==> config.mk <==
export PLATFORM = asap7
export DESIGN_NAME = pixel_write_arbiter
export DESIGN_NICKNAME = d
export VERILOG_FILES = /design/src/rtl/pixel_write_arbiter.sv
export SDC_FILE = /design/constraint.sdc
export NUM_CORES = 1
export LEC_CHECK = 0
export BUFFER_PORTS_ARGS = -buffer_cell BUFx2_ASAP7_75t_R
export CAP_MARGIN = 25
export CORE_UTILIZATION = 35
export CORNER = TC
export CTS_CLUSTER_SIZE = 25
export DETAILED_ROUTE_END_ITERATION = 10
export GPL_ROUTABILITY_DRIVEN = 0
export PLACE_DENSITY = 0.61
export SETUP_SLACK_MARGIN = 40.0
export SLEW_MARGIN = 5
export SYNTH_ARGS = -nofsm -noshare
export SYNTH_HDL_FRONTEND = slang
export SYNTH_SLANG_ARGS = --single-unit
==> constraint.sdc <==
# times in ps, capacitances in fF
create_clock -name clock -period 355 [get_ports clock]
set_input_delay 106.5 -clock clock [delete_from_list [all_inputs] [get_ports clock]]
set_output_delay 106.5 -clock clock [all_outputs]
set_load 0.5 [all_outputs]
==> src/rtl/pixel_write_arbiter.sv <==
// Round-robin arbiter with bounded burst retention between the host command port (req 0)
// and the fill/blit engine (req 1), feeding the SRAM pending-write queue through a one-entry output register.
module pixel_write_arbiter #(
    parameter int unsigned ADDR_W    = 17,
    parameter int unsigned DATA_W    = 8,
    parameter int unsigned MAX_BURST = 4
) (
    input  logic                     clock,
    input  logic                     resetN,
    input  logic                     enable,
    input  logic [1:0]               reqValid,
    input  logic [ADDR_W+DATA_W-1:0] reqBus0,
    input  logic [ADDR_W+DATA_W-1:0] reqBus1,
    output logic [1:0]               reqReady,
    output logic [ADDR_W+DATA_W-1:0] pendingWriteQueueWriteBus,
    output logic                     pendingWriteQueueWriteRequest,
    input  logic                     pendingWriteQueueWriteFull,
    output logic                     idle
);

    localparam int unsigned WORD_W = ADDR_W + DATA_W;
    localparam int unsigned CNT_W  = $clog2(MAX_BURST + 1);
    localparam logic [CNT_W-1:0] BURST_MAX = CNT_W'(MAX_BURST);
    localparam logic [CNT_W-1:0] BURST_ONE = CNT_W'(1);

    typedef enum logic {
        GRANT_REQ0 = 1'b0,
        GRANT_REQ1 = 1'b1
    } grant_e;

    logic              outValid_q, outValid_d;
    logic [WORD_W-1:0] bus_q, bus_d;
    grant_e            lastGrant_q, lastGrant_d;
    logic [CNT_W-1:0]  burstCount_q, burstCount_d;

    logic   writeFire;
    logic   slotFree;
    logic   transfer;
    logic   lastValid;
    grant_e otherGrant;
    grant_e winner;

    always_ff @(posedge clock or negedge resetN) begin
        if (!resetN) begin
            outValid_q   <= 1'b0;
            bus_q        <= '0;
            lastGrant_q  <= GRANT_REQ1;
            burstCount_q <= '0;
        end else begin
            outValid_q   <= outValid_d;
            bus_q        <= bus_d;
            lastGrant_q  <= lastGrant_d;
            burstCount_q <= burstCount_d;
        end
    end

    always_comb begin
        writeFire  = outValid_q & ~pendingWriteQueueWriteFull;
        slotFree   = ~outValid_q | writeFire;
        otherGrant = (lastGrant_q == GRANT_REQ0) ? GRANT_REQ1 : GRANT_REQ0;
        lastValid  = (lastGrant_q == GRANT_REQ0) ? reqValid[0] : reqValid[1];

        // burstCount==0 means no streak is open, so contention hands over to the other side;
        // this is what makes req 0 win first out of reset.
        winner = lastGrant_q;
        unique case (reqValid)
            2'b01:   winner = GRANT_REQ0;
            2'b10:   winner = GRANT_REQ1;
            2'b11:   winner = (burstCount_q != '0 && burstCount_q < BURST_MAX) ? lastGrant_q : otherGrant;
            default: winner = lastGrant_q;
        endcase

        transfer = resetN & enable & slotFree & (|reqValid);
        reqReady = '0;
        if (transfer) begin
            reqReady = (winner == GRANT_REQ0) ? 2'b01 : 2'b10;
        end

        outValid_d   = outValid_q;
        bus_d        = bus_q;
        lastGrant_d  = lastGrant_q;
        burstCount_d = burstCount_q;
        if (transfer) begin
            outValid_d  = 1'b1;
            bus_d       = (winner == GRANT_REQ0) ? reqBus0 : reqBus1;
            lastGrant_d = winner;
            if (winner == lastGrant_q) begin
                burstCount_d = (burstCount_q >= BURST_MAX) ? BURST_MAX : burstCount_q + BURST_ONE;
            end else begin
                burstCount_d = BURST_ONE;
            end
        end else begin
            if (writeFire) begin
                outValid_d = 1'b0;
            end
            if (!lastValid) begin
                burstCount_d = '0;
            end
        end
    end

    assign pendingWriteQueueWriteBus     = bus_q;
    assign pendingWriteQueueWriteRequest = writeFire;
    assign idle                          = ~outValid_q & ~(|reqValid);

endmodule

==> results of run 1 <==
cell usage in the layout, fill, tap and decap left out, drive strengths merged:
cell type / count
BUF: 104
INV: 33
AO21: 30
DFFASRHQN: 30
TIEHI: 30
OA21: 27
NAND2: 27
AND4: 27
OA31: 25
NOR2: 5
AND2: 5
OA211: 4
OAI21: 2
AND3: 2
OR2: 1
AO211: 1
OR3: 1
OA221: 1
OAI22: 1
AO22: 1
repair_timing:
| action | CTS | global route |
|---|---|---|
| endpoints found under the setup margin | 2 | 2 |
| gates resized for setup | 3 | 0 |
| pin swaps | 4 | 0 |
| setup buffers | 2 | 1 |
| hold buffers | 0 | 0 |
critical path, cell delays in order, from the launching register on:
cell and delay (ps):
DFFASRHQNx1 77, AND2x2 31, OR3x2 37, AND3x4 27
AND2x4 20, BUFx6f 15
final timing paths:
check                                                       endpoint  slack (ps)  cells after the start
min                                           outValid_q$_DFFE_PN0P_          73                      1
max reg2reg                pendingWriteQueueWriteBus[14]$_DFFE_PN0P_          75                      4
max                                                      reqReady[1]          -9                      5
min in group asynchronous   pendingWriteQueueWriteBus[5]$_DFFE_PN0P_          78                      2
max in group asynchronous                    lastGrant_q$_DFFE_PN1P_         221                      2
min reg2reg                                   outValid_q$_DFFE_PN0P_          73                      1
state kept, by name, summed over array words and instances (netlist names):
name	cells
burstCount_q	3
pendingWriteQueueWriteBus	25
lastGrant_q	1
outValid_q	1
final cells by class:
| class | count | area [um2] | area share (%) |
|---|---|---|---|
| Multi-Input combinational cell | 160 | 18.90 | 43.75 |
| Tie cell | 30 | 1.312 | 3.038 |
| Inverter | 32 | 1.400 | 3.241 |
| Clock inverter | 1 | 0.07290 | 0.1688 |
| Clock buffer | 6 | 0.5395 | 1.249 |
| Tap cell | 70 | 2.041 | 4.727 |
| Sequential cell | 30 | 11.37 | 26.33 |
| Timing Repair Buffer | 98 | 7.552 | 17.49 |
cell usage after synthesis (all sizes together), types with 2 or more instances:
| library cell | instances | area [um2] |
|---|---|---|
| OA21 | 27 | 2.756 |
| OA31 | 25 | 5.468 |
| OAI21 | 2 | 0.2333 |
| NAND2 | 27 | 2.362 |
| NOR2 | 5 | 0.4374 |
| AND3 | 2 | 0.1750 |
| AND2 | 5 | 0.4374 |
| DFFASRHQN | 30 | 11.37 |
| INV | 32 | 1.400 |
| AO21 | 30 | 2.624 |
| AND4 | 27 | 2.770 |
| OA211 | 4 | 0.4666 |
| BUF | 19 | 1.516 |
where the power goes:
group / internal [mW] / switching (mW) / total [mW] / leakage (nW)
logic: 0.102 / 0.0776 / 0.179 / 24.7
registers: 0.123 / 0.0180 / 0.141 / 5.50
clock network: 0.0249 / 0.0345 / 0.0594 / 0.657
through the flow:
step,worst slack (ps),instances,total power [mW],area [um2]
6_report,-9.289,427,0.3796,43.19
5_1_grt,-16.26,427,0.3969,43.19
4_1_cts,-9.459,426,0.3826,43.10
3_5_place_dp,2.364,417,0.3214,42.17
3_3_place_gp,4.501,417,0.3204,42.17
2_1_floorplan,24.03,271,0.2726,34.70
cells by family (layout without fill, tap and decap cells):
kind of cell / after synthesis / count (layout)
buffers and inverters: 51 / 137
AO/OA/AOI/OAI: 92 / 92
other: 1 / 30
AND/OR/NAND/NOR: 68 / 68
flip-flops: 30 / 30
routing by layer:
layer / wire, um / vias up / part of all wire, %
M6: 0 / 0 / 0
M3: 379 / 159 / 48
M5: 56 / 0 / 7.1
M1: - / 1055 / -
M2: 286 / 1453 / 36
M4: 62 / 63 / 7.9
M7: 0 / - / 0
==> results.md, run 1 <==
- Die span in y: 11.71 um
- Outcome: complete, but fails checks
- Avg Synthesized Cell Area: 0.1363 um2
- Setup tns final: -10.61 ps
- Crit start category: flip-flop
- Fillers: 534
- Post-synthesis simple-gate area fraction: 19.31%
- Yosys cell types: 23
- Fin. max-slew vios: 0
- DRC Markers: 0
- F_max: 2.745 GHz
- Crit Path Max Fanout: 4
- Area grow syn2layout: 30.89%
- Vias per cell: 6.393
- XOR/XNOR share of the synthesized area: 0%
- Post-layout net count: 413
- Die Span X: 11.71 um
- Cell Pwr Density: 8790 nW/um2
- HP Class: reg2reg
- CTS clk-pin slew, worst paths: 29 ps
- Crit share post-route: 102.6%
- Cts bufs inserted: 5
- GR Util M2: 15.02%
- Post-synthesis compound-gate area fraction: 37.25%
- Crit path DAT: 258 ps
- Global-route wire length before repair: 1296 um
- Fin. Hold Viols: 0
- Clock sinks: 30
- Share of layout cells above drive strength 1: 48.46%
- Kind of end point of the critical path: primary output
- Post-synthesis sequential area ratio: 34.47%
- Worst-case clock buffer depth: 2
- Total GRT Usage: 7.285%
- Post-synth top flop: DFFASRHQNx1
- Detailed placement HPWL: 570.7 um
- Fin worst setup slack: -9.289 ps
- Worst hold slack: 73.28 ps
- Post-layout min period: 364.3 ps
- Clock skew: 4.604 ps
- Die area: 137.1 um2
- Main combinational cell family by area after synthesis: compound AO/OA/AOI/OAI gates
- Post-synthesis adder-cell area fraction: 0%
- Least-Margin Pin Slew: 157.3 ps
- GR Layer Usage M4: 2.205%
- Drt initial violations: 35
- Initial DRT Pass Iterations: 3
- FP Rows: 35
- Wirelength per Cell: 1.838 um
- GRT busiest layer: M2
- Failing checks: negative setup slack
- GRT overflow: 0
- Unrepaired setup endpoints after global routing: true
- VDD IR max: 1.933 mV
- Pleak: 30.88 nW
- Initial Util: 36.12%
- Routed WL: 785 um
- Vias: 2730
- Clk root buf: BUFx2
- Fin util: 47.28%
- Max-cap violations: 0
- Synthesized area: 33.00 um2
- Core area: 91.34 um2
- Vias in the first global route: 2829
- # setup viols final: 2
- Clock latency on the worst-skew pair: 50 ps
- Largest net degree at the start of global routing: 53
- Hold path startpoint: outValid_q$_DFFE_PN0P_
- Synth async-reset ratio: 100.0%
- IO Port Bufs: 84
- Slew headroom: 50.86%
- CTS tree: done
- Final antenna-violating net count: 0
- Ant diodes: 0
- Yosys reg bits: 30
- Critical path class: reg2out
- Ports: 85
- Launch point of the worst path: burstCount_q[0]$_DFFE_PN0P_
- Ys Warns: 1
- Worst flop-to-flop path startpoint: outValid_q$_DFFE_PN0P_
- Worst EP required: 249 ps
- Synth Instances: 242
- M3 Usage GRT: 14.83%
- Htree depth: 2
Power figures use the tool's default switching activity.
==> run 2, diff against run 1 <==
--- a/config.mk
+++ b/config.mk
@@ -12,6 +12,7 @@
 export CTS_CLUSTER_SIZE = 25
 export DETAILED_ROUTE_END_ITERATION = 10
 export GPL_ROUTABILITY_DRIVEN = 0
+export GPL_TIMING_DRIVEN = 0
 export PLACE_DENSITY = 0.61
 export SETUP_SLACK_MARGIN = 40.0
 export SLEW_MARGIN = 5
==> run 2 against run 1 <==
  * The run still ends with negative setup slack unresolved
  * Global-route usage about the same
  * Utilization grew 2.2 points
  * Hold slack worse by 28 ps
  * Wire length up 3.8%
  * Highest routed layer unchanged
  * Via count is 1.4% higher
  * Fmax down 3.2%
  * Largest power group unchanged
  * Largest cell class unchanged
==> results.md, run 2 (synthesized netlist as in run 1, its figures left out) <==
- VDD IR max: 2.741 mV (+42%)
- Crit share post-route: 106.0% (+3.4 points)
- Outcome: complete, but fails checks
- Htree depth: 2 (unchanged)
- Core area: 91.34 um2 (unchanged)
- IO Port Bufs: 84 (unchanged)
- Area grow syn2layout: 36.90%
- Failing checks: negative setup slack
- GRT overflow: 0 (unchanged)
- Least-Margin Pin Slew: 65.91 ps (-91.34 ps)
- HP Class: in2async
- Die span in y: 11.71 um (unchanged)
- Max reg flops: 25 (unchanged)
- Hold_buf cts: 0 (unchanged)
- Crit Path Max Fanout: 3 (-1)
- Vias in the first global route: 2821 (-0.28%)
- # setup viols final: 2 (unchanged)
- Vias per cell: 6.236 (-2.5%)
- CTS clk-pin slew, worst paths: 28 ps (about the same)
- Path depth of the worst reg2reg path: 7 (+3)
- Post-layout min period: 376.4 ps (+12.16 ps)
- Routed WL: 815 um (+3.8%)
- Worst reg2reg setup slack: 55 ps (-21 ps)
- Crit path DAT: 270 ps (+12 ps)
- Unrepaired setup endpoints after global routing: true
- Leading cell types in the layout, fill and taps excluded: BUFx2, INVx1, AO21x1, DFFASRHQNx1, TIEHIx1
- Cts bufs inserted: 5 (unchanged)
- Die Span X: 11.71 um (unchanged)
- Setup tns final: -36.93 ps (-26.32 ps)
- Clock skew: 4.732 ps (+0.1278 ps)
- Fin. max-slew vios: 0 (unchanged)
- Pleak: 34.19 nW (+11%)
- DRC Markers: 0 (unchanged)
- Max-cap violations: 0 (unchanged)
- Fin worst setup slack: -21.45 ps (-12.16 ps)
- Initial Util: 36.12% (unchanged)
- Slew headroom: 79.40% (+29 points)
- Initial DRT Pass Iterations: 4 (+1)
- Drt initial violations: 40 (+14%)
- Final cell count without fillers: 444 (+4.0%)
- Final antenna-violating net count: 0 (unchanged)
- Largest net degree at the start of global routing: 32 (-40%)
- Kind of end point of the critical path: primary output
- Vias: 2769 (+1.4%)
- F_max: 2.656 GHz (-3.2%)
- Die area: 137.1 um2 (unchanged)
- Ant diodes: 0 (unchanged)
- Clock sinks: 30 (unchanged)
- Clk root buf: BUFx2
- Critical path class: reg2out
- Worst flop-to-flop path startpoint: burstCount_q[0]$_DFFE_PN0P_
- Ports: 85 (unchanged)
- Fin. Hold Viols: 0 (unchanged)
- Fillers: 506 (-5.2%)
- Commonest non-fill, non-tap cell in the layout: BUFx2
- Worst EP required: 249 ps (about the same)
- Total GRT Usage: 7.312% (+0.027 points)
- Wirelength per Cell: 1.836 um (-0.15%)
- Share of layout cells above drive strength 1: 51.34% (+2.9 points)
- CTS tree: done
- Worst hold slack: 45.22 ps (-28.07 ps)
- FP Rows: 35 (unchanged)
- Clock latency on the worst-skew pair: 49 ps (about the same)
- Worst-case clock buffer depth: 2 (unchanged)
- Global-route wire length before repair: 1275 um (-1.6%)
- Detailed placement HPWL: 609.9 um (+6.9%)
- Post-layout net count: 431 (+4.4%)
- Placed Cells: 425 (+1.9%)
- Cell Pwr Density: 8611 nW/um2 (-2.0%)
- Crit start category: flip-flop
- Power consumption: 0.3890 mW (+2.5%)
- Reg-to-reg endpoint: pendingWriteQueueWriteBus[8]$_DFFE_PN0P_
## run 2: changes by cell type in the layout (fill, tap and decap cells not counted)
cell,previous run,this run
INVx2,0,1
NOR2x2,0,1
INVx1,32,31
INVx3,1,0
BUFx6f,3,5
OR2x6,0,1
BUFx12f,0,2
BUFx3,13,17
BUFx2,87,97
NOR2x1,5,4
OR2x2,1,0
## run 2: timing repair
item | 4_1_cts | 5_1_grt
cloned | 0 | 0
endpoints found under the setup margin | 28 | 2
pin swaps | 6 | 3
gates resized for setup | 15 | 2
setup buffers | 10 | 3
## run 2: worst max-delay path: stages, from the launching register on
cell,delay [ps]
DFFASRHQNx1,74
AND2x2,31
OR3x2,37
BUFx6f,19
AND3x4,24
AND2x4,19
BUFx6f,15
## run 2: worst max path at each step
stage,slack [ps],to,from
after floorplan,24,reqReady[1],reqValid[0]
after global placement,-102,reqReady[0],resetN
after detailed placement,-102,reqReady[0],resetN
after CTS,-21,reqReady[1],burstCount_q[0]$_DFFE_PN0P_
after global routing,-30,reqReady[1],burstCount_q[0]$_DFFE_PN0P_
final,-21,reqReady[1],burstCount_q[1]$_DFFE_PN0P_
## run 2: cell type report
type / count / area (um2) / share of cell area [%]
clock buffers: 6 / 0.5395 / 1.194
plain buffers: 19 / 1.895 / 4.196
inverters: 32 / 1.414 / 3.131
tie cells: 30 / 1.312 / 2.905
multi-input cells: 160 / 19.04 / 42.16
well taps: 70 / 2.041 / 4.519
flip-flops and latches: 30 / 11.37 / 25.18
repair buffers: 97 / 7.552 / 16.72
## run 2: stage by stage
| stage | util (%) | setup WS [ps] | area [um2] |
|---|---|---|---|
| after detailed placement | 46.93 | -102.1 | 42.87 |
| after global routing | 49.45 | -30.37 | 45.17 |
| after floorplan | - | 24.03 | 34.70 |
| after global placement | 46.93 | -101.8 | 42.87 |
| after CTS | 49.02 | -20.98 | 44.78 |
| final | 49.45 | -21.45 | 45.17 |
## run 2: power by group
part	total [mW]	switching (mW)	internal [mW]
sequential	0.141	0.0178	0.123
combinational	0.194	0.0814	0.112
clock	0.0548	0.0310	0.0238
total	0.389	0.130	0.259
## run 2: metal layers
| layer | track usage (%) | vias to the layer above | routed length (um) |
|---|---|---|---|
| M4 | 2.263 | 67 | 65 |
| M7 | 0 | - | 0 |
| M5 | 3.652 | 0 | 66 |
| M2 | 15.46 | 1445 | 297 |
| M1 | - | 1090 | - |
| M3 | 14.44 | 167 | 385 |
| M6 | 0 | 0 | 0 |
